Note: the PDK is modified. The flow below ran on ASAP7 with modified .lib files, in which the cells' delays, pin capacitances and power were randomly rescaled. The results are therefore not those of the original ASAP7. The other PDK files (.lef, .gds, wire RC) are unchanged.

**src/rtl/rxuart.sv**
```systemverilog
// 8N1 UART receiver with fractional baud-tick oversampling and start-edge resync.
// Optional RXUART_MAJORITY_EN: 2-of-3 majority vote around each mid-bit sample.
//
// state   | meaning
// IDLE    | waiting for a falling edge on an armed line
// START   | validating the start bit at its mid point
// DATA    | shifting in 8 data bits, LSB first
// STOP    | sampling the stop bit and delivering the byte
module rxuart #(
  parameter int CLK_HZ     = 16000000,
  parameter int BAUD       = 115200,
  parameter int OVERSAMPLE = 16
) (
  input  logic       i_clk,
  input  logic       i_rst_n,
  input  logic       i_uart_rx,
  output logic [7:0] o_data,
  output logic       o_valid,
  output logic       o_frame_err,
  output logic       o_busy
);

  localparam int ACC_W = $clog2(CLK_HZ) + 1;
  localparam int SUB_W = $clog2(OVERSAMPLE);
  localparam logic [ACC_W-1:0] ACC_INC = ACC_W'(BAUD * OVERSAMPLE);
  localparam logic [ACC_W-1:0] ACC_MOD = ACC_W'(CLK_HZ);

  // Sub-bit count seen on the tick that advances the counter to the decision point.
`ifdef RXUART_MAJORITY_EN
  localparam logic [SUB_W-1:0] TAP_A      = SUB_W'(OVERSAMPLE / 2 - 2);
  localparam logic [SUB_W-1:0] TAP_B      = SUB_W'(OVERSAMPLE / 2 - 1);
  localparam logic [SUB_W-1:0] DECIDE_CNT = SUB_W'(OVERSAMPLE / 2);
`else
  localparam logic [SUB_W-1:0] DECIDE_CNT = SUB_W'(OVERSAMPLE / 2 - 1);
`endif

  typedef enum logic [1:0] {S_IDLE, S_START, S_DATA, S_STOP} state_t;

  state_t           state, state_nxt;
  logic             rx_m, rx_s;
  logic [ACC_W-1:0] acc, acc_sum;
  logic             tick;
  logic [SUB_W-1:0] sub_cnt;
  logic [2:0]       bit_cnt;
  logic [7:0]       shift;
  logic             armed;
  logic             bit_val;
  logic             sample_now;
  logic             clr_timing;
  logic             frame_done;

  always_ff @(posedge i_clk or negedge i_rst_n) begin
    if (!i_rst_n) begin
      rx_m <= 1'b1;
      rx_s <= 1'b1;
    end else begin
      rx_m <= i_uart_rx;
      rx_s <= rx_m;
    end
  end

  assign acc_sum    = acc + ACC_INC;
  assign tick       = (acc_sum >= ACC_MOD);
  assign sample_now = tick && (sub_cnt == DECIDE_CNT);

`ifdef RXUART_MAJORITY_EN
  logic smp_a, smp_b;

  always_ff @(posedge i_clk or negedge i_rst_n) begin
    if (!i_rst_n) begin
      smp_a <= 1'b1;
      smp_b <= 1'b1;
    end else if (tick) begin
      if (sub_cnt == TAP_A) smp_a <= rx_s;
      if (sub_cnt == TAP_B) smp_b <= rx_s;
    end
  end

  assign bit_val = (smp_a & smp_b) | (smp_a & rx_s) | (smp_b & rx_s);
`else
  assign bit_val = rx_s;
`endif

  always_ff @(posedge i_clk or negedge i_rst_n) begin
    if (!i_rst_n) state <= S_IDLE;
    else          state <= state_nxt;
  end

  always_comb begin
    state_nxt  = state;
    clr_timing = 1'b0;
    frame_done = 1'b0;
    case (state)
      S_IDLE: begin
        if (!rx_s && armed) begin
          state_nxt  = S_START;
          clr_timing = 1'b1;
        end
      end
      S_START: begin
        if (sample_now) state_nxt = bit_val ? S_IDLE : S_DATA;
      end
      S_DATA: begin
        if (sample_now && (bit_cnt == 3'd7)) state_nxt = S_STOP;
      end
      S_STOP: begin
        if (sample_now) begin
          state_nxt  = S_IDLE;
          frame_done = 1'b1;
        end
      end
      default: state_nxt = S_IDLE;
    endcase
  end

  // Tick phase restarts on every start edge so sampling tracks the sender.
  always_ff @(posedge i_clk or negedge i_rst_n) begin
    if (!i_rst_n) begin
      acc     <= '0;
      sub_cnt <= '0;
    end else if (clr_timing) begin
      acc     <= '0;
      sub_cnt <= '0;
    end else if (tick) begin
      acc     <= acc_sum - ACC_MOD;
      sub_cnt <= sub_cnt + 1'b1;
    end else begin
      acc     <= acc_sum;
    end
  end

  always_ff @(posedge i_clk or negedge i_rst_n) begin
    if (!i_rst_n) begin
      bit_cnt <= '0;
      shift   <= '0;
    end else if (sample_now) begin
      if (state == S_START) bit_cnt <= '0;
      if (state == S_DATA) begin
        bit_cnt <= bit_cnt + 1'b1;
        shift   <= {bit_val, shift[7:1]};
      end
    end
  end

  // A held-low line must go high again before another start edge counts.
  always_ff @(posedge i_clk or negedge i_rst_n) begin
    if (!i_rst_n)                     armed <= 1'b0;
    else if (clr_timing)              armed <= 1'b0;
    else if (frame_done)              armed <= rx_s;
    else if ((state == S_IDLE) && rx_s) armed <= 1'b1;
  end

  always_ff @(posedge i_clk or negedge i_rst_n) begin
    if (!i_rst_n) begin
      o_data      <= 8'h00;
      o_valid     <= 1'b0;
      o_frame_err <= 1'b0;
    end else begin
      o_valid <= frame_done;
      if (frame_done) begin
        o_data      <= shift;
        o_frame_err <= ~bit_val;
      end else begin
        o_frame_err <= 1'b0;
      end
    end
  end

  assign o_busy = (state != S_IDLE);

endmodule
```
**config.mk**
```make
export PLATFORM = asap7
export DESIGN_NAME = rxuart
export DESIGN_NICKNAME = d
export VERILOG_FILES = /design/src/rtl/rxuart.sv
export SDC_FILE = /design/constraint.sdc
export NUM_CORES = 1
export LEC_CHECK = 0
export BUFFER_PORTS_ARGS = -buffer_cell BUFx4_ASAP7_75t_R
export CAP_MARGIN = 30
export CORE_MARGIN = 1
export CORE_UTILIZATION = 63
export CORNER = WC
export CTS_BUF_LIST = BUFx4_ASAP7_75t_R BUFx8_ASAP7_75t_R
export CTS_CLUSTER_DIAMETER = 20
export CTS_CLUSTER_SIZE = 24
export DETAILED_ROUTE_END_ITERATION = 10
export GPL_TIMING_DRIVEN = 0
export PLACE_DENSITY = 0.84
export SYNTH_ARGS = -nofsm -noshare
export SYNTH_HDL_FRONTEND = slang
export SYNTH_SLANG_ARGS = --single-unit
export TNS_END_PERCENT = 10
export WC_NLDM_LIB_FILES = /design/modified/asap7sc7p5t_AO_RVT_SS_nldm_211120.lib /design/modified/asap7sc7p5t_INVBUF_RVT_SS_nldm_220122.lib /design/modified/asap7sc7p5t_OA_RVT_SS_nldm_211120.lib /design/modified/asap7sc7p5t_SIMPLE_RVT_SS_nldm_211120.lib /design/modified/asap7sc7p5t_SEQ_RVT_SS_nldm_220123.lib
```
**constraint.sdc**
```tcl
# times in ps, capacitances in fF
create_clock -name i_clk -period 710 [get_ports i_clk]
set_clock_uncertainty 20 [all_clocks]
set_input_delay 142 -clock i_clk [delete_from_list [all_inputs] [get_ports i_clk]]
set_output_delay 142 -clock i_clk [all_outputs]
set_load 0.5 [all_outputs]
```
**asap7_excerpts/config.mk**
```make
# Excerpt of asap7/config.mk
# The design's config.mk overrides what is set with ?=.
export DONT_USE_CELLS          = *x1p*_ASAP7* *xp*_ASAP7*
export DONT_USE_CELLS          += SDF* ICG*
export IO_PLACER_H             ?= M4
export IO_PLACER_V             ?= M5
export MIN_ROUTING_LAYER       ?= M2
export MIN_CLK_ROUTING_LAYER   ?= M4
export MAX_ROUTING_LAYER       ?= M7
```
**asap7_excerpts/tech.lef**
```lef
# Excerpt of asap7/lef/asap7_tech_1x_201209.lef
LAYER M2
  TYPE ROUTING ;
  DIRECTION HORIZONTAL ;
  WIDTH 0.018 ;
  PITCH 0.045 0.036 ;
END M2
LAYER M3
  TYPE ROUTING ;
  DIRECTION VERTICAL ;
  PITCH 0.036 ;
  WIDTH 0.018 ;
END M3
LAYER M4
  TYPE ROUTING ;
  DIRECTION HORIZONTAL ;
  PITCH 0.048 ;
  WIDTH 0.024 ;
END M4
LAYER M5
  TYPE ROUTING ;
  DIRECTION VERTICAL ;
  PITCH 0.048 ;
  WIDTH 0.024 ;
END M5
LAYER M6
  TYPE ROUTING ;
  DIRECTION HORIZONTAL ;
  PITCH 0.064 ;
  WIDTH 0.032 ;
END M6
LAYER M7
  TYPE ROUTING ;
  DIRECTION VERTICAL ;
  PITCH 0.064 ;
  WIDTH 0.032 ;
  TYPE ROUTING ;
  DIRECTION VERTICAL ;
END M7
# Excerpt of asap7/lef/asap7sc7p5t_28_R_1x_220121a.lef
SITE asap7sc7p5t
  CLASS CORE ;
  SIZE 0.054 BY 0.270 ;
END asap7sc7p5t
```
**asap7_excerpts/setRC.tcl**
```tcl
# Excerpt of asap7/setRC.tcl
# Resistance in kohm and capacitance in fF, per um of wire. Final timing uses extracted values instead.
set_layer_rc -layer M2 -resistance 4.62311E-02 -capacitance 1.84542E-01
set_layer_rc -layer M3 -resistance 3.63251E-02 -capacitance 1.53955E-01
set_layer_rc -layer M4 -resistance 2.03083E-02 -capacitance 1.89434E-01
set_layer_rc -layer M5 -resistance 1.93005E-02 -capacitance 1.71593E-01
set_layer_rc -layer M6 -resistance 1.18619E-02 -capacitance 1.76146E-01
set_layer_rc -layer M7 -resistance 1.25311E-02 -capacitance 1.47030E-01
set_wire_rc -signal -resistance 3.23151E-02 -capacitance 1.73323E-01
set_wire_rc -clock -resistance 5.13971E-02 -capacitance 1.44549E-01
```
**asap7_excerpts/modified/cells.lib**
```liberty
/* modified .lib (not the original values) */
/* Excerpt of the modified library that the flow read. It holds, for a selection of cell families,
   the type with the most total area after synthesis of run 1. Some cells of the worst setup path
   after layout of run 1 are included. Some of that path's arcs have their delay table, with only
   the index points near the path's slews and loads. Where several tables fit an arc's edges, the
   slowest sets its delay; tables that set no delay on this path are left out. Further tables are
   examples, with their first few index points only. Units and nominal conditions, the same in each
   file, are given once. Everything else is left out. */
/* /design/modified/asap7sc7p5t_AO_RVT_SS_nldm_211120.lib (modified) */
library (asap7sc7p5t_AO_RVT_SS_nldm_211120) {
  delay_model : table_lookup;
  capacitive_load_unit (1,ff);
  leakage_power_unit : "1pW";
  time_unit : "1ps";
  voltage_unit : "1V";
  input_threshold_pct_fall : 50;
  input_threshold_pct_rise : 50;
  nom_voltage : 0.63;
  output_threshold_pct_fall : 50;
  output_threshold_pct_rise : 50;
  slew_lower_threshold_pct_fall : 10;
  slew_lower_threshold_pct_rise : 10;
  slew_upper_threshold_pct_fall : 90;
  slew_upper_threshold_pct_rise : 90;
  lu_table_template (delay_template_7x7_x1) {
    variable_1 : input_net_transition;
    variable_2 : total_output_net_capacitance;
  }
  cell (AO21x1_ASAP7_75t_R) {
    area : 0.08748;
    leakage_power () {
      value : 1850.86;
    }
    pin (Y) {
      direction : output;
      function : "(A1 * A2) + (B)";
      max_capacitance : 46.08;
    }
    pin (A1) {
      direction : input;
      capacitance : 0.41675;
    }
    pin (A2) {
      direction : input;
      capacitance : 0.427884;
    }
    pin (B) {
      direction : input;
      capacitance : 0.428604;
    }
  }
  cell (AO21x2_ASAP7_75t_R) {
    area : 0.10206;
    pin (Y) {
      direction : output;
      function : "(A1 * A2) + (B)";
      max_capacitance : 92.16;
      timing () {
        related_pin : "B";
        timing_sense : positive_unate;
        timing_type : combinational;
        when : "(!A1 * A2)";
        cell_rise (delay_template_7x7_x1) {
          index_1 ("20, 40, 80");
          index_2 ("2.88, 5.76");
          values ( \
            "31.5286, 40.7498", \
            "37.9236, 47.1366", \
            "47.1006, 56.3831" \
          );
        }
      }
    }
    pin (A1) {
      direction : input;
      capacitance : 0.417112;
    }
    pin (A2) {
      direction : input;
      capacitance : 0.429046;
    }
    pin (B) {
      direction : input;
      capacitance : 0.429533;
    }
  }
}
/* /design/modified/asap7sc7p5t_INVBUF_RVT_SS_nldm_220122.lib (modified) */
library (asap7sc7p5t_INVBUF_RVT_SS_nldm_211120) {
  lu_table_template (delay_template_7x7_x1) {
    variable_1 : input_net_transition;
    variable_2 : total_output_net_capacitance;
  }
  cell (BUFx2_ASAP7_75t_R) {
    area : 0.0729;
    leakage_power () {
      value : 1848.18;
    }
    pin (Y) {
      direction : output;
      function : "A";
      max_capacitance : 92.16;
    }
    pin (A) {
      direction : input;
      capacitance : 0.44572;
    }
  }
  cell (BUFx6f_ASAP7_75t_R) {
    area : 0.1458;
    pin (Y) {
      direction : output;
      function : "A";
      max_capacitance : 184.32;
      timing () {
        related_pin : "A";
        timing_sense : positive_unate;
        timing_type : combinational;
        cell_fall (delay_template_7x7_x1) {
          index_1 ("20, 40, 80");
          index_2 ("2.88, 5.76, 11.52");
          values ( \
            "38.3149, 42.816, 50.3247", \
            "47.4661, 51.9979, 59.4672", \
            "60.9415, 65.8141, 73.7291" \
          );
        }
      }
    }
    pin (A) {
      direction : input;
      capacitance : 0.984931;
    }
  }
  cell (INVx1_ASAP7_75t_R) {
    area : 0.04374;
    leakage_power () {
      value : 396.008;
    }
    pin (Y) {
      direction : output;
      function : "!A";
      max_capacitance : 46.08;
      timing () {
        related_pin : "A";
        timing_sense : negative_unate;
        timing_type : combinational;
        cell_rise (delay_template_7x7_x1) {
          index_1 ("5, 10, 20");
          index_2 ("0.72, 1.44, 2.88");
          values ( \
            "14.8047, 21.7887, 35.5793", \
            "17.4412, 24.4734, 38.2797", \
            "22.6629, 29.8429, 43.6802" \
          );
        }
      }
    }
    pin (A) {
      direction : input;
      capacitance : 0.439862;
    }
  }
}
/* /design/modified/asap7sc7p5t_OA_RVT_SS_nldm_211120.lib (modified) */
library (asap7sc7p5t_OA_RVT_SS_nldm_211120) {
  lu_table_template (delay_template_7x7_x1) {
    variable_1 : input_net_transition;
    variable_2 : total_output_net_capacitance;
  }
  power_lut_template (power_template_7x7_x1) {
    variable_1 : input_transition_time;
    variable_2 : total_output_net_capacitance;
  }
  cell (OA21x2_ASAP7_75t_R) {
    area : 0.10206;
    leakage_power () {
      value : 2096.37;
    }
    pin (Y) {
      direction : output;
      function : "(A1 * B) + (A2 * B)";
      max_capacitance : 92.16;
      timing () {
        related_pin : "A2";
        timing_sense : positive_unate;
        timing_type : combinational;
        cell_rise (delay_template_7x7_x1) {
          index_1 ("40, 80, 160");
          index_2 ("1.44, 2.88");
          values ( \
            "41.1517, 46.93", \
            "51.0156, 56.8972", \
            "64.6771, 70.6433" \
          );
        }
      }
      internal_power () {
        related_pin : "B";
        when : "(!A1 * A2)";
        rise_power (power_template_7x7_x1) {
          index_1 ("5, 10");
          index_2 ("1.44, 2.88, 5.76");
          values ( \
            "0.101864, 0.106339, 0.110508", \
            "0.100439, 0.104756, 0.108997" \
          );
        }
      }
    }
    pin (A1) {
      direction : input;
      capacitance : 0.430924;
    }
    pin (A2) {
      direction : input;
      capacitance : 0.456056;
    }
    pin (B) {
      direction : input;
      capacitance : 0.446551;
    }
  }
}
/* /design/modified/asap7sc7p5t_SIMPLE_RVT_SS_nldm_211120.lib (modified) */
library (asap7sc7p5t_SIMPLE_RVT_SS_nldm_211120) {
  lu_table_template (delay_template_7x7_x1) {
    variable_1 : input_net_transition;
    variable_2 : total_output_net_capacitance;
  }
  power_lut_template (power_template_7x7_x1) {
    variable_1 : input_transition_time;
    variable_2 : total_output_net_capacitance;
  }
  cell (AND2x2_ASAP7_75t_R) {
    area : 0.08748;
    leakage_power () {
      value : 2190.71;
    }
    pin (Y) {
      direction : output;
      function : "(A * B)";
      max_capacitance : 92.16;
    }
    pin (A) {
      direction : input;
      capacitance : 0.331147;
    }
    pin (B) {
      direction : input;
      capacitance : 0.362887;
    }
  }
  cell (AND5x2_ASAP7_75t_R) {
    area : 0.2916;
    pin (Y) {
      direction : output;
      function : "(A * B * C * D * E)";
      max_capacitance : 368.64;
      timing () {
        related_pin : "C";
        timing_sense : positive_unate;
        timing_type : combinational;
        cell_rise (delay_template_7x7_x1) {
          index_1 ("20, 40");
          index_2 ("5.76, 11.52");
          values ( \
            "92.0018, 117.455", \
            "97.2562, 122.674" \
          );
        }
      }
    }
    pin (A) {
      direction : input;
      capacitance : 0.688802;
    }
    pin (B) {
      direction : input;
      capacitance : 0.654976;
    }
    pin (C) {
      direction : input;
      capacitance : 0.675113;
    }
    pin (D) {
      direction : input;
      capacitance : 0.652669;
    }
    pin (E) {
      direction : input;
      capacitance : 0.642372;
    }
  }
  cell (NAND2x1_ASAP7_75t_R) {
    area : 0.08748;
    leakage_power () {
      value : 673.134;
    }
    pin (Y) {
      direction : output;
      function : "(!A) + (!B)";
      max_capacitance : 46.08;
      timing () {
        related_pin : "A";
        timing_sense : negative_unate;
        timing_type : combinational;
        cell_rise (delay_template_7x7_x1) {
          index_1 ("5, 10");
          index_2 ("0.72, 1.44, 2.88");
          values ( \
            "17.2097, 22.6666, 33.3506", \
            "19.1, 24.6038, 35.3321" \
          );
        }
      }
    }
    pin (A) {
      direction : input;
      capacitance : 0.73067;
    }
    pin (B) {
      direction : input;
      capacitance : 0.730311;
    }
  }
  cell (NOR2x1_ASAP7_75t_R) {
    area : 0.08748;
    leakage_power () {
      value : 946.771;
    }
    pin (Y) {
      direction : output;
      function : "(!A * !B)";
      max_capacitance : 46.08;
      timing () {
        related_pin : "A";
        timing_sense : negative_unate;
        timing_type : combinational;
        cell_rise (delay_template_7x7_x1) {
          index_1 ("5, 10");
          index_2 ("0.72, 1.44");
          values ( \
            "14.9208, 19.8964", \
            "16.6672, 21.6797" \
          );
        }
      }
    }
    pin (A) {
      direction : input;
      capacitance : 0.911999;
    }
    pin (B) {
      direction : input;
      capacitance : 0.926984;
    }
  }
  cell (OR4x1_ASAP7_75t_R) {
    area : 0.10206;
    leakage_power () {
      value : 630.1;
    }
    pin (Y) {
      direction : output;
      function : "(A) + (B) + (C) + (D)";
      max_capacitance : 46.08;
      internal_power () {
        related_pin : "D";
        rise_power (power_template_7x7_x1) {
          index_1 ("5, 10");
          index_2 ("0.72, 1.44, 2.88");
          values ( \
            "0.0799537, 0.0827304, 0.0850037", \
            "0.0781589, 0.0808723, 0.0832902" \
          );
        }
      }
    }
    pin (A) {
      direction : input;
      capacitance : 0.421031;
    }
    pin (B) {
      direction : input;
      capacitance : 0.387509;
    }
    pin (C) {
      direction : input;
      capacitance : 0.384448;
    }
    pin (D) {
      direction : input;
      capacitance : 0.398959;
    }
  }
  cell (OR5x1_ASAP7_75t_R) {
    area : 0.11664;
    pin (Y) {
      direction : output;
      function : "(A) + (B) + (C) + (D) + (E)";
      max_capacitance : 46.08;
      timing () {
        related_pin : "A";
        timing_sense : positive_unate;
        timing_type : combinational;
        cell_fall (delay_template_7x7_x1) {
          index_1 ("20, 40");
          index_2 ("1.44, 2.88, 5.76");
          values ( \
            "76.0394, 88.5973, 108.812", \
            "80.7145, 93.2512, 113.466" \
          );
        }
      }
    }
    pin (A) {
      direction : input;
      capacitance : 0.367124;
    }
    pin (B) {
      direction : input;
      capacitance : 0.330402;
    }
    pin (C) {
      direction : input;
      capacitance : 0.329227;
    }
    pin (D) {
      direction : input;
      capacitance : 0.3302;
    }
    pin (E) {
      direction : input;
      capacitance : 0.358469;
    }
  }
  cell (TIEHIx1_ASAP7_75t_R) {
    area : 0.04374;
    leakage_power () {
      value : 1.19623;
    }
    pin (H) {
      direction : output;
      function : "1";
    }
  }
  cell (XNOR2x2_ASAP7_75t_R) {
    area : 0.16038;
    leakage_power () {
      value : 1771.18;
    }
    pin (Y) {
      direction : output;
      function : "(A * B) + (!A * !B)";
      max_capacitance : 92.16;
    }
    pin (A) {
      direction : input;
      capacitance : 0.947301;
    }
    pin (B) {
      direction : input;
      capacitance : 0.901731;
    }
  }
  cell (XOR2x2_ASAP7_75t_R) {
    area : 0.16038;
    pin (Y) {
      direction : output;
      function : "(A * !B) + (!A * B)";
      max_capacitance : 92.16;
      timing () {
        related_pin : "B";
        timing_sense : negative_unate;
        timing_type : combinational;
        when : "A";
        cell_rise (delay_template_7x7_x1) {
          index_1 ("20, 40");
          index_2 ("2.88, 5.76");
          values ( \
            "64.6095, 75.8362", \
            "71.8309, 83.0763" \
          );
        }
      }
    }
    pin (A) {
      direction : input;
      capacitance : 0.889618;
    }
    pin (B) {
      direction : input;
      capacitance : 0.946214;
    }
  }
}
/* /design/modified/asap7sc7p5t_SEQ_RVT_SS_nldm_220123.lib (modified) */
library (asap7sc7p5t_SEQ_RVT_SS_nldm_220123) {
  lu_table_template (delay_template_7x7) {
    variable_1 : input_net_transition;
    variable_2 : total_output_net_capacitance;
  }
  power_lut_template (passive_power_template_7x1) {
    variable_1 : input_transition_time;
  }
  cell (DFFASRHQNx1_ASAP7_75t_R) {
    area : 0.37908;
    leakage_power () {
      value : 3283.6;
    }
    pin (QN) {
      direction : output;
      function : "IQN";
      max_capacitance : 46.08;
      timing () {
        related_pin : "CLK";
        timing_sense : non_unate;
        timing_type : rising_edge;
        cell_fall (delay_template_7x7) {
          index_1 ("40, 80, 160");
          index_2 ("0.72, 1.44");
          values ( \
            "83.5059, 91.9206", \
            "93.42, 101.867", \
            "107.532, 115.966" \
          );
        }
      }
    }
    pin (CLK) {
      direction : input;
      capacitance : 0.47304;
      internal_power () {
        when : "(!D * !RESETN * !SETN * !QN)";
        rise_power (passive_power_template_7x1) {
          index_1 ("5, 10");
          values ( \
            "0.246231, 0.244407" \
          );
        }
      }
    }
    pin (D) {
      direction : input;
      capacitance : 0.575314;
    }
    pin (RESETN) {
      direction : input;
      capacitance : 0.767387;
    }
    pin (SETN) {
      direction : input;
      capacitance : 1.11879;
    }
    ff (IQN,IQNN) {
      clear : "!SETN";
      clocked_on : "CLK";
      next_state : "!D";
      preset : "!RESETN";
    }
  }
}
```
# results with the modified .lib
Word-level counts from Yosys, hierarchy flattened. Cells that the tools add are included.

Register bits: 55. Logic and storage cells: 59. Input port bits: 3. Output and inout port bits: 11.

Muxes and demuxes: 20. Add/sub/neg operators: 4. Magnitude comparators: 1. Bitwise logic cells: 1. Equality and inequality tests: 9. Reductions and logical operators: 13.

Operators with widths (count): 2-to-1 mux 25 bit (2); adder 25 x 21 -> 25 bit (second input constant) (1); greater-or-equal comparator 25 x 24 -> 1 bit (second input constant) (1); subtractor 25 x 24 -> 25 bit (second input constant) (1); 2-to-1 mux 2 bit (5); 2-to-1 mux 1 bit (8); 2-to-1 mux 4 bit (2); != test 2 bit (second input constant) (4); case mux 2 bit (4 select lines) (1); 2-to-1 mux 3 bit (2); nonzero test 2 bit (3); adder 4 x 1 -> 4 bit (second input constant) (1); equality test 2 bit (second input constant) (2); equality test 4 x 3 -> 1 bit (second input constant) (1); logical AND 1 bit (4); AND reduction 2 bit (2); AND reduction 4 bit (1); adder 3 x 1 -> 3 bit (second input constant) (1); equality test 3 bit (second input constant) (1); nonzero test 3 bit (1); equality test 2 x 1 -> 1 bit (second input constant) (1); zero test 2 bit (1); zero test 1 bit (1); inverter 1 bit (1).

Longest topological paths before layout. Gate-level depths: netlist of run 1.

Depth in word-level cells: 7. Gate-level depth with buffers: 11. Gate-level depth less buffers: 6.

Worst setup path before layout of run 1. No wires, ideal clock.

Path kind: reg-to-reg. Start point: register acc[13]. End point: register o_data[0]. Stages on the path, launching flop included: 10. Library setup time: 30.9 ps. Buffers on the path: 3. Setup slack: 110.3 ps. Data arrival time: 548.8 ps. Clock period less this slack: 599.7 ps. Path through: DFFASRHQNx1 -> BUFx6f -> OR5x1 -> BUFx6f -> AO21x1 -> XOR2x2 -> AO21x2 -> BUFx12f -> AND5x2 -> OA21x2.

Cells in the longest elaborated chain, start to end: 5.

Ends and longest elaborated chain: start: declaration (line 41) `logic [ACC_W-1:0] acc, acc_sum;`; start signal: assignment (line 125) `acc <= acc_sum - ACC_MOD;`; start signal: assignment (line 128) `acc <= acc_sum;`; adder 25 x 21 -> 25 bit (line 62) `assign acc_sum = acc + ACC_INC;`; greater-or-equal comparator 25 x 24 -> 1 bit (line 63) `assign tick = (acc_sum >= ACC_MOD);`; logical AND 1 bit (line 64) `assign sample_now = tick && (sub_cnt == DECIDE_CNT);`; 2-to-1 mux 1 bit (line 107) `if (sample_now) begin`; 2-to-1 mux 1 bit (line 93) `case (state)`; end signal: assignment (line 161) `o_data <= shift;`; end: declaration (line 17) `output logic [7:0] o_data,`.

No other way between the ends. A chain may end at the register's enable or synchronous reset.

Worst setup path in the final report of run 1.
Start point: register acc[13]. End point: register o_data[1].

Same word-level chain as after synthesis.

The excerpt's cells in the synthesized netlist of run 1.
Cells by type: DFFASRHQNx1 (count 45, area of all instances 17.059 um^2); OA21x2 (count 30, area of all instances 3.062 um^2); OR4x1 (count 20, area of all instances 2.041 um^2); INVx1 (count 38, area of all instances 1.662 um^2); XNOR2x2 (count 9, area of all instances 1.443 um^2); AND2x2 (count 14, area of all instances 1.225 um^2); NAND2x1 (count 13, area of all instances 1.137 um^2); BUFx2 (count 14, area of all instances 1.021 um^2); NOR2x1 (count 11, area of all instances 0.962 um^2); AO21x1 (count 10, area of all instances 0.875 um^2); BUFx6f (count 5, area of all instances 0.729 um^2); OR5x1 (count 4, area of all instances 0.467 um^2); XOR2x2 (count 2, area of all instances 0.321 um^2); AND5x2 (count 1, area of all instances 0.292 um^2); AO21x2 (count 1, area of all instances 0.102 um^2); TIEHIx1 (count 1, area of all instances 0.044 um^2); types not in the excerpt (21) (count 70, area of all instances 8.456 um^2); total (count 288, area of all instances 40.897 um^2).

Slew, load and delay along the final worst setup path of run 1. Extracted parasitics: loads include the wires, and delays are computed at the effective capacitance, not at the whole load.

Path kind: reg-to-reg. Launch clock arrival: 114.1 ps.

Arc by arc: DFFASRHQNx1 (timing arc CLK to QN, edges rise to fall, input wire delay 0.0 ps, input slew 57.5 ps, fanout 1, load 1.20 fF, arc delay 93.5 ps, output arrival 207.6 ps); BUFx6f (timing arc A to Y, edges fall to fall, input wire delay 0.1 ps, input slew 37.1 ps, fanout 9, load 5.50 fF, arc delay 49.9 ps, output arrival 257.6 ps); OR5x1 (timing arc A to Y, edges fall to fall, input wire delay 0.7 ps, input slew 23.2 ps, fanout 2, load 1.70 fF, arc delay 79.0 ps, output arrival 337.3 ps); BUFx6f (timing arc A to Y, edges fall to fall, input wire delay 0.2 ps, input slew 42.0 ps, fanout 10, load 6.76 fF, arc delay 53.8 ps, output arrival 391.2 ps); AO21x1 (timing arc A1 to Y, edges fall to fall, input wire delay 0.4 ps, input slew 26.1 ps, fanout 2, load 1.89 fF, arc delay 41.0 ps, output arrival 432.6 ps); XOR2x2 (timing arc B to Y, edges fall to rise, input wire delay 0.2 ps, input slew 26.1 ps, fanout 7, load 4.62 fF, arc delay 73.4 ps, output arrival 506.3 ps); AO21x2 (timing arc B to Y, edges rise to rise, input wire delay 0.5 ps, input slew 46.8 ps, fanout 3, load 3.30 fF, arc delay 40.7 ps, output arrival 547.5 ps); BUFx12f (timing arc A to Y, edges rise to rise, input wire delay 0.3 ps, input slew 31.6 ps, fanout 10, load 7.68 fF, arc delay 41.6 ps, output arrival 589.3 ps); AND5x2 (timing arc C to Y, edges rise to rise, input wire delay 1.0 ps, input slew 22.9 ps, fanout 8, load 5.82 fF, arc delay 92.6 ps, output arrival 682.9 ps); OA21x2 (timing arc A2 to Y, edges rise to rise, input wire delay 0.9 ps, input slew 71.6 ps, fanout 1, load 0.96 fF, arc delay 47.0 ps, output arrival 730.8 ps).

Data arrival time: 730.8 ps. Required time: 783.6 ps. Setup slack: 52.8 ps.

# results with the modified .lib
==> results of run 1 <==
## cells in the mapped netlist, types with 8 or more instances
cell type | count | area share
DFFASRHQNx1 | 45 | 0.42
INVx1 | 38 | 0.041
OA21x2 | 30 | 0.075
OR4x1 | 20 | 0.050
AND2x2 | 14 | 0.030
BUFx2 | 14 | 0.025
NAND2x1 | 13 | 0.028
NOR2x1 | 11 | 0.024
OR3x1 | 11 | 0.024
AO21x1 | 10 | 0.021
AND3x1 | 9 | 0.019
XNOR2x2 | 9 | 0.035
AND4x1 | 8 | 0.020
## path summary, 6_finish.rpt
check / from / cells past startpoint / end / slack (ps)
max: acc[13]$_DFF_PN0_ / 9 / o_data[1]$_DFFE_PN0P_ / 53
min: i_uart_rx / 1 / rx_m$_DFF_PN1_ / 21
max reg2reg: acc[13]$_DFF_PN0_ / 9 / o_data[1]$_DFFE_PN0P_ / 53
min reg2reg: rx_m$_DFF_PN1_ / 1 / bit_val$_DFF_PN1_ / 47
max in group asynchronous: i_rst_n / 1 / bit_val$_DFF_PN1_ / 514
min in group asynchronous: i_rst_n / 1 / bit_cnt[0]$_DFFE_PN0P_ / 59
## sequential cells by signal, indices dropped and copies added, names as in the netlist
signal / flops
o_valid: 1
o_frame_err: 1
rx_m: 1
armed: 1
acc: 15
state: 2
o_data: 8
shift: 8
bit_val: 1
sub_cnt: 4
bit_cnt: 3
## kinds of logic (layout without fill, tap and decap cells)
family | after synthesis | after routing | share of synthesized area
AND/OR/NAND/NOR | 100 | 100 | 0.244
buffers and inverters | 63 | 84 | 0.101
flip-flops | 45 | 45 | 0.417
other | 1 | 45 | 0.00107
XOR/XNOR | 11 | 11 | 0.0431
AO/OA/AOI/OAI | 68 | 68 | 0.194
## per-layer routing
metal  vias to the layer above  global-route usage  wire, µm
M5                           0              0.0228        13
M2                        1533               0.205       252
M7                           -                   0         0
M3                         195               0.180       339
M6                           0                   0         0
M1                        1068                   -         -
M4                          17              0.0260        81
## area by class of cell
class / instances / area (µm²) / area share
buffer: 25 / 2.45 / 0.0522
inverter: 38 / 1.66 / 0.0354
multi-input combinational: 179 / 19.7 / 0.419
clock buffer: 5 / 0.510 / 0.0109
sequential: 45 / 17.1 / 0.363
tie: 45 / 1.97 / 0.0419
timing repair buffer: 13 / 1.33 / 0.0283
tap: 58 / 1.69 / 0.0360
clock inverter: 3 / 0.598 / 0.0127
## power breakdown
group	internal, mW	total (mW)	leakage (nW)	switching (mW)
clock network	0.0138	0.0367	12.4	0.0229
registers	0.0788	0.0966	77.2	0.0178
logic	0.0807	0.153	333	0.0724
## metrics by stage
stage               total power [mW]  std cells   util  hold WS, ps  setup slack (ps)
floorplan                      0.230        332      -         47.3               110
global placement               0.248        403  0.733         47.6              66.5
detailed placement             0.250        403  0.733         49.1              65.7
CTS                            0.286        411  0.750         21.3              54.9
global route                   0.298        411  0.750         16.2              36.0
finish                         0.287        411  0.750         20.7              52.8
==> results.txt, run 1 <==
* Crit path DAT: 731 ps
- Number of nets in the layout: 355
- Via-to-Cell Ratio: 6.84
* Largest net degree at the start of global routing: 46
- The number of failing hold endpoints at the final stage was 0.
- Maximum number of buffers from clock root to sink: 2
- The path class of the tightest hold or removal check is input port to flip-flop.
* ANT nets after route: 0
- Slew Limit Headroom: 0.275
* Highest net fanout along the worst path: 10
- Critical path cell sequence: BUFx6f > OR5x1 > BUFx6f > AO21x1 > XOR2x2 > AO21x2 > BUFx12f > AND5x2 > OA21x2
* Core region area: 62.6 µm²
- Required time at the worst-slack endpoint: 784 ps
* Clock tree from TritonCTS: built
- Setup repair after global routing missed its margin: false
* Count of buffer and inverter cells on the critical path: 3
- Setup TNS: 0 ps
- For this configuration, the core starts out at a cell density of 0.654.
* Peak supply drop: 1.93 mV
- Post-CTS Hold Fix Bufs: 0
- For this design the static power due to leakage is 423 nW.
- H-tree depth: 2
- Transition time at the pin with the least slew margin: 232 ps
* Iter 0 DRT Violations: 56
* CP startpoint kind: flip-flop
- In this run the cell area measured after placement is 45.8 µm².
- The finished cells cover 46.9 µm².
- Fill cells in the final layout number 327.
- Buffers added on ports: 13
- Flip-flop and latch count after synthesis: 45
* Placement Rows: 29
* I/O pin count: 14
* Delay of the slowest cell on the worst path: 93 ps
- The run finished with clean final reports.
* Post-synthesis sequential area ratio: 0.417
- Cell type of the slowest stage on the worst timing path: DFFASRHQNx1
* Vias in the first global route: 2527
- Time the final worst path needs with I/O delays and setup: 657 ps
- Top cell family by delay on the critical path: simple AND/OR/NAND/NOR gates
* Final Max Tran Viols: 0
- Across the run, the number of max-cap violations was 0.
- The routed layout has 2813 vias.
- Worst setup path category: flip-flop to flip-flop
- After detailed routing, the number of remaining DRC violations is 0.
- Among all flip-flop cells after synthesis, the most frequent one is DFFASRHQNx1.
* Ys async rst share: 1.00
- Of the cells placed in the final design, the portion with a size suffix greater than 1 is 0.326.
- Top achievable clock speed: 1.52 GHz
* First-pass GRT wire length: 1.15 mm
- Clock latency on the worst-skew pair, taken at its later pin, is 117 ps.
- WL/cell: 1.67 µm
- The worst setup path is captured at a flip-flop.
- Pre-antenna DRT Iters: 3
- Number of failing setup endpoints in the final timing report: 0
* Clock net sink count: 45
* Die Outline Area: 101 µm²
- For this block, the routed nets add up to 686 µm of wire.
- Total of cells resized after clock tree synthesis: 0
- Cell type with the highest occurrence count on the critical path: BUFx6f
* Global router's overall resource usage: 0.0887
- Half-perimeter wire length of the detailed placement result: 484 µm
- Area Growth Syn to Fin: 14.8%
- A synthesized cell averages 0.142 µm².
- Die span in y: 10.1 µm
- At the end of routability-driven placement, the weighted congestion stood at 0.574.
- In this run the post-CTS setup repair buffer count came out at 0.
- Buffers inserted during clock tree synthesis total 5.
* Final period utilization: 0.926
- After clock tree synthesis, the clock-pin slew on the worst setup and hold paths is 61 ps.
- For this run, the number of Yosys warnings is 1.
- Post-Synthesis Cells: 288
- Clock root buffer master: BUFx4
- Remaining Overflow, GRT: 0
- Diode insertion count for antenna repair: 0
* Power density relative to cell area: 6110 nW/µm²
* Count of cell types in the netlist: 37
- Synthesized area: 40.9 µm²
- Most frequent cells in the layout: DFFASRHQNx1, TIEHIx1, INVx1
- Overall die width: 10.1 µm
Note: power is estimated with default switching activity, not from simulation.
==> inputs of run 2 (changes only) <==
--- a/config.mk
+++ b/config.mk
@@ -7,15 +7,17 @@
 export LEC_CHECK = 0
 export BUFFER_PORTS_ARGS = -buffer_cell BUFx4_ASAP7_75t_R
 export CAP_MARGIN = 30
+export CELL_PAD_IN_SITES_DETAIL_PLACEMENT = 1
+export CELL_PAD_IN_SITES_GLOBAL_PLACEMENT = 1
 export CORE_MARGIN = 1
-export CORE_UTILIZATION = 63
+export CORE_UTILIZATION = 52
 export CORNER = WC
 export CTS_BUF_LIST = BUFx4_ASAP7_75t_R BUFx8_ASAP7_75t_R
 export CTS_CLUSTER_DIAMETER = 20
 export CTS_CLUSTER_SIZE = 24
 export DETAILED_ROUTE_END_ITERATION = 10
 export GPL_TIMING_DRIVEN = 0
-export PLACE_DENSITY = 0.84
+export PLACE_DENSITY = 0.85
 export SYNTH_ARGS = -nofsm -noshare
 export SYNTH_HDL_FRONTEND = slang
 export SYNTH_SLANG_ARGS = --single-unit
# results with the modified .lib
==> results.txt, run 2 (synthesis gave the netlist of run 1 again) <==
* Status: finished clean
* Largest net degree at the start of global routing: 46
- Post-CTS setup-driven buffer insertion count: 0
- 0 antenna diodes ended up in the layout.
- STA puts the critical path data arrival time at 732 ps.
- Slack of the worst reg-to-reg path: 51 ps
* Total of cells resized after clock tree synthesis: 0
- After detailed routing, the M4 layer carries 42 µm of wire.
* Flip-flop count of the largest register after layout: 15
- The core region is 76.0 µm².
* Clock root buffer master: BUFx4
- Total vias in the final route: 2755
- The tightest min-delay check is of the input port to flip-flop type.
* Vias in the first global route: 2750
* Post-layout instance area: 47.1 µm²
* Peak supply drop: 2.03 mV
* Die Outline Area: 118 µm²
- In the final layout, the share of cells above drive strength 1 is 0.326.
* Pre-antenna DRT Iters: 3
* Latest clock arrival within the worst-skew pair: 116 ps
* Most frequent cells in the layout: DFFASRHQNx1, TIEHIx1, INVx1
- In this run the tightest slew margin relative to its limit is 0.270.
- The worst setup path is of the flip-flop to flip-flop kind.
- The number of failing hold endpoints at the final stage came to 0.
- Highest layer used for signal routing: M5
- Setup repair after global routing left no endpoint under its margin.
- I/O pin count: 14
- Top achievable clock speed: 1.52 GHz
- In this run the remaining antenna-violating nets after routing total 0.
- The number of placed instances, taps included, is 409.
* Number of failing setup endpoints in the final timing report: 0
- For this configuration, the core starts out at a cell density of 0.538.
- The completed layout was analyzed and its total power is 0.290 mW.
- The critical path goes through OR5x1 > BUFx6f > AO21x1 > XOR2x2 > AO21x2 > BUFx12f > AND5x2 > OA21x2.
* Maximum number of buffers from clock root to sink: 2
- The area growth from synthesis to layout is 15.2%.
* Launch point of the worst reg-to-reg path: acc[14]$_DFF_PN0_
* Worst setup EP type: flip-flop
- In the routed design, unresolved DRC markers number 0.
* Clock tree from TritonCTS: built
- Post-route worst setup slack: 51.4 ps
- The worst hold path begins at i_uart_rx.
- The floorplan has 32 rows.
* Post-CTS Hold Fix Bufs: 0
* Delay of the slowest cell on the worst path: 119 ps
- DRT M2 WL: 318 µm
- The routed design has 789 µm of wire.
- In this run the power density over the cells is 6150 nW/µm².
* Capture instance of the worst register-to-register path: o_data[0]$_DFFE_PN0P_
- The layout has 554 filler cells.
- Global router's overall resource usage: 0.0848
* First-pass GRT wire length: 1.33 mm
- Iter 0 DRT Violations: 117
* Required time at the worst-slack endpoint: 783 ps
- The slowest stage of the critical path belongs to the cell DFFASRHQNx1.
- CP startpoint kind: flip-flop
- Number of cells on the worst reg-to-reg path: 8
- In this run the worst path has a maximum fanout of 10.
- Transition time at the pin with the least slew margin: 234 ps
- Clock net sink count: 45
- Placement-stage cell area: 46.0 µm²
* Worst-case hold path end point: rx_m$_DFF_PN1_
- Overall die width: 10.9 µm
- After the last flow step, the layout net total stands at 355.
* Wire length on M3: 415 µm
- For this design the static power due to leakage is 423 nW.
* Final Wtd Congestion: 0.554
- Along the worst hold path, the cell count comes to 1.
- Via-to-Cell Ratio: 6.61
- Counting flops per register, the top entry is acc.
- H-tree depth: 2
- Final period utilization: 0.928
- Count of buffer and inverter cells on the critical path: 2
* Time the final worst path needs with I/O delays and setup: 659 ps
- Worst slack, placed: 65.2 ps
- Buffers added on ports: 13
- After detailed routing, the average wire length per cell comes to 1.89 µm.
- Clock-pin slew was measured on the worst setup and hold paths at 63 ps.
- Adding up every negative setup slack in the final design gives 0 ps.
- The tool flagged a number of max-cap violations equal to 0.
- The cell family contributing the most delay on the critical path is simple AND/OR/NAND/NOR gates.
* Number of non-filler instances in the completed layout: 417
- In this run, CTS created clock tree buffers numbering 5.
- Largest registers: acc: 15 flops, o_data: 8 flops, shift: 8 flops
- Half-perimeter wire length of the detailed placement result: 554 µm
* Final Max Tran Viols: 0
- After global routing the overflow that remains totals 0.
- Die span in y: 10.9 µm
[run 2: changes by cell type in the layout (fill, tap and decap cells not counted)]
cell,change
CKINVDCx11,-1
CKINVDCx8,+1
INVx6,-1
INVx8,+1
[run 2: how the worst max path moves through the flow]
stage / depth (start not counted) / slack (ps) / startpoint / endpoint
after detailed placement: 8 / 65 / acc[14]$_DFF_PN0_ / o_data[7]$_DFFE_PN0P_
after global routing: 8 / 39 / acc[14]$_DFF_PN0_ / o_data[7]$_DFFE_PN0P_
after floorplan: 9 / 110 / acc[13]$_DFF_PN0_ / o_data[0]$_DFFE_PN0P_
after CTS: 8 / 54 / acc[14]$_DFF_PN0_ / o_data[7]$_DFFE_PN0P_
after global placement: 8 / 67 / acc[14]$_DFF_PN0_ / o_data[7]$_DFFE_PN0P_
final: 8 / 51 / acc[14]$_DFF_PN0_ / o_data[0]$_DFFE_PN0P_
[run 2: power by group]
part	total, mW	switching (mW)	internal (mW)
registers	0.0969	0.0180	0.0788
logic	0.157	0.0755	0.0808
clock network	0.0363	0.0227	0.0136
total	0.290	0.116	0.173
[run 2: metrics by stage]
stage | hold slack (ps) | utilization
floorplan | 47.3 | -
global placement | 47.4 | 0.605
detailed placement | 50.0 | 0.605
CTS | 20.7 | 0.619
global route | 15.1 | 0.619
finish | 21.6 | 0.619
[run 2: area by class of cell]
type | count | area (µm²) | area share
plain buffers | 25 | 2.45 | 0.0520
clock buffers | 5 | 0.510 | 0.0108
clock inverters | 3 | 0.569 | 0.0121
inverters | 38 | 1.66 | 0.0353
multi-input cells | 179 | 19.7 | 0.418
flip-flops and latches | 45 | 17.1 | 0.362
well taps | 64 | 1.87 | 0.0396
tie cells | 45 | 1.97 | 0.0418
repair buffers | 13 | 1.33 | 0.0282
[run 2: worst reg2reg max path: stages (launching register included)]
cell and delay, ps:
DFFASRHQNx1 119, OR5x1 100, BUFx6f 54, AO21x1 42
XOR2x2 74, AO21x2 41, BUFx12f 44, AND5x2 95
OA21x2 47
[run 2: routing by layer]
| layer | track usage | vias up |
|---|---|---|
| M7 | 0 | - |
| M6 | 0 | 0 |
| M5 | 0.0177 | 0 |
| M4 | 0.0137 | 13 |
| M3 | 0.178 | 113 |
| M2 | 0.202 | 1561 |
| M1 | - | 1068 |
==> inputs of run 3 (changes only) <==
--- a/config.mk
+++ b/config.mk
@@ -5,19 +5,20 @@
 export SDC_FILE = /design/constraint.sdc
 export NUM_CORES = 1
 export LEC_CHECK = 0
-export BUFFER_PORTS_ARGS = -buffer_cell BUFx4_ASAP7_75t_R
+export ABC_AREA = 1
 export CAP_MARGIN = 30
 export CELL_PAD_IN_SITES_DETAIL_PLACEMENT = 1
 export CELL_PAD_IN_SITES_GLOBAL_PLACEMENT = 1
 export CORE_MARGIN = 1
-export CORE_UTILIZATION = 52
+export CORE_UTILIZATION = 53
 export CORNER = WC
 export CTS_BUF_LIST = BUFx4_ASAP7_75t_R BUFx8_ASAP7_75t_R
 export CTS_CLUSTER_DIAMETER = 20
 export CTS_CLUSTER_SIZE = 24
 export DETAILED_ROUTE_END_ITERATION = 10
+export DONT_BUFFER_PORTS = 1
 export GPL_TIMING_DRIVEN = 0
-export PLACE_DENSITY = 0.85
+export PLACE_DENSITY = 0.84
 export SYNTH_ARGS = -nofsm -noshare
 export SYNTH_HDL_FRONTEND = slang
 export SYNTH_SLANG_ARGS = --single-unit
# results with the modified .lib
==> results.txt, run 3 <==
- Counting I/O delays and the setup requirement, the final critical path takes 633 ps.
- Post-CTS Hold Fix Bufs: 2
- STA classifies the critical path endpoint as a flip-flop.
- For this run, the leading register cell type out of synthesis is DFFASRHQNx1.
- In this run the worst hold path is classified as input port to async pin.
- Largest registers: acc: 15 flops, o_data: 8 flops, shift: 8 flops
* Post-CTS setup-driven buffer insertion count: 0
* H-tree depth: 2
* Maximum number of buffers from clock root to sink: 2
- Peak supply drop: 1.55 mV
- I/O pin count: 14
- More flip-flops sit in one register than any other, and that register is acc.
- ANT nets after route: 0
* Routed Wire Length: 606 µm
- Synthesis instantiated 28 different standard cells from the library.
- Final period utilization: 0.892
- Final-layout fill cell count: 537
- Post-CTS clock slew at the launch and capture registers of the worst setup and hold paths: 57 ps
* Transition time at the pin with the least slew margin: 166 ps
* Cell taking the most area after synthesis: DFFASRHQNx1
- Number of failing setup endpoints in the final timing report: 0
* Vias in the first global route: 2233
- Area Growth Syn to Fin: 13.4%
- WL/cell: 1.59 µm
- Measured along the x axis, the die boundary spans 10.5 µm.
- Commonest cells in the netlist: DFFASRHQNx1, INVx1, AO21x1, OAI21x1, NAND2x1
* Power density relative to cell area: 6670 nW/µm²
* Slew Limit Headroom: 0.480
- Synthesized area: 38.0 µm²
- In the routed layout, each cell is associated on average with a via count of 6.02.
- Flip-flop count of the largest register after layout: 15
- Total vias in the final route: 2295
- Hold WS: 24.8 ps
- Clock net sink count: 45
* Avg Inst Size Synth: 0.144 µm²
- Setup repair after global routing missed its margin: false
- Along the worst path, the maximum fanout reaches 10.
- Row generation in the floorplan step produced 31 rows.
- Iter 0 DRT Violations: 22
- Final Wtd Congestion: 0.519
* Top achievable clock speed: 1.58 GHz
* Largest net degree at the start of global routing: 46
- Overall power consumption after layout is estimated at 0.287 mW.
- Clock tree from TritonCTS: built
* CP startpoint kind: flip-flop
- Diode insertion count for antenna repair: 0
* Global router's overall resource usage: 0.0719
* Number of nets in the layout: 321
* Remaining Overflow, GRT: 0
* Post-synthesis sequential area ratio: 0.449
* Flip-flop and latch count after synthesis: 45
- In the routed design, unresolved DRC markers number 0.
- Final Max Tran Viols: 0
* Leak pwr: 334 nW
* Required time at the worst-slack endpoint: 786 ps
- Final hold violation count: 0
- Buffers added on ports: 0
- Max-cap violations in this run came to 0.
* Most frequent cells in the layout: DFFASRHQNx1, TIEHIx1, INVx1
* Half-perimeter wire length of the detailed placement result: 455 µm
- Status: finished clean
* Share of post-route cells with drive strength above 1: 0.179
- Count of synthesis-stage warnings from yosys: 1
- Clock latency on the worst-skew pair, taken at its later pin, is 117 ps.
- The setup path with the least slack is of type flip-flop to flip-flop.
- Sorting the synthesized cells by area gives the leading types as DFFASRHQNx1, OAI21x1, AO21x1.
- Top cell type's share of synthesized area: 0.449
- The floorplan step defined a die boundary enclosing 110 µm².
- The first detailed-routing pass took 3 iterations.
* Effective utilization at floorplan: 0.539
* Crit path DAT: 710 ps
- From bottom edge to top edge, the die measures 10.5 µm.
- CTS placed an instance of BUFx4 at the clock tree root.
* Most numerous cell in the Yosys netlist: DFFASRHQNx1
- Ys async rst share: 1.00
- The region available for standard cell placement spans 70.5 µm².
* Post-Synthesis Cells: 264
- Setup TNS: 0 ps
- First-pass GRT wire length: 1.03 mm
- Core utilization of the finished layout: 0.611
* Total CTS buffers: 5
-- run 3: worst paths after layout --
check,from,end,slack [ps],cells after the start
hold / removal,i_rst_n,sub_cnt[2]$_DFFE_PN0P_,25,1
hold reg to reg,rx_m$_DFF_PN1_,bit_val$_DFF_PN1_,49,1
max in group asynchronous,i_rst_n,rx_m$_DFF_PN1_,564,1
setup / recovery,acc[13]$_DFF_PN0_,acc[13]$_DFF_PN0_,77,9
setup reg to reg,acc[13]$_DFF_PN0_,acc[13]$_DFF_PN0_,77,9
min in group i_clk,i_uart_rx,rx_m$_DFF_PN1_,42,2
-- run 3: area by class of cell --
type / count / area [µm²] / area share
plain buffers: 12 / 0.991 / 0.0230
clock buffers: 5 / 0.510 / 0.0118
clock inverters: 3 / 0.569 / 0.0132
inverters: 41 / 1.90 / 0.0440
multi-input cells: 165 / 18.0 / 0.418
flip-flops and latches: 45 / 17.1 / 0.396
well taps: 62 / 1.81 / 0.0420
tie cells: 45 / 1.97 / 0.0457
repair buffers: 3 / 0.292 / 0.00677
-- run 3: cell families after synthesis --
kind of cell	count (synthesis)	synth area share
AOI/OAI and AO/OA	86	0.242
xor gates and xnor gates	14	0.0595
buffers and inverters	53	0.0760
DFF	45	0.449
other	1	0.00115
and+or+nand+nor	65	0.172
-- run 3: power by group --
part           total [mW]  leakage [nW]  switching, mW  internal [mW]
registers          0.0889          76.8         0.0117         0.0771
clock network      0.0363          12.2         0.0227         0.0136
logic               0.162           245         0.0887         0.0732
total               0.287           334          0.123          0.164
-- run 3: metal layers --
metal | global-route usage | vias up | routed length (µm) | share of wire
M1 | - | 899 | - | -
M2 | 0.161 | 1303 | 239 | 0.39
M3 | 0.151 | 78 | 319 | 0.53
M4 | 0.0209 | 15 | 36 | 0.059
M5 | 0.0176 | 0 | 11 | 0.018
M6 | 0 | 0 | 0 | 0
M7 | 0 | - | 0 | 0
-- run 3: worst max-delay path: stages, from the launching register on --
cell and delay, ps:
DFFASRHQNx1 116, NOR2x2 48, NAND3x1 57, XNOR2x2 82, OAI21x1 22, NAND2x2 32
AOI21x1 82, BUFx6f 81, OA21x2 40, AND2x4 32
-- run 3: stage by stage --
step | setup slack (ps) | cell area [µm²] | instances
2_1_floorplan | 131 | 39.9 | 308
3_3_place_gp | 81.3 | 41.7 | 370
3_5_place_dp | 79.7 | 41.7 | 370
4_1_cts | 74.4 | 43.0 | 380
5_1_grt | 57.7 | 43.1 | 381
6_report | 76.7 | 43.1 | 381
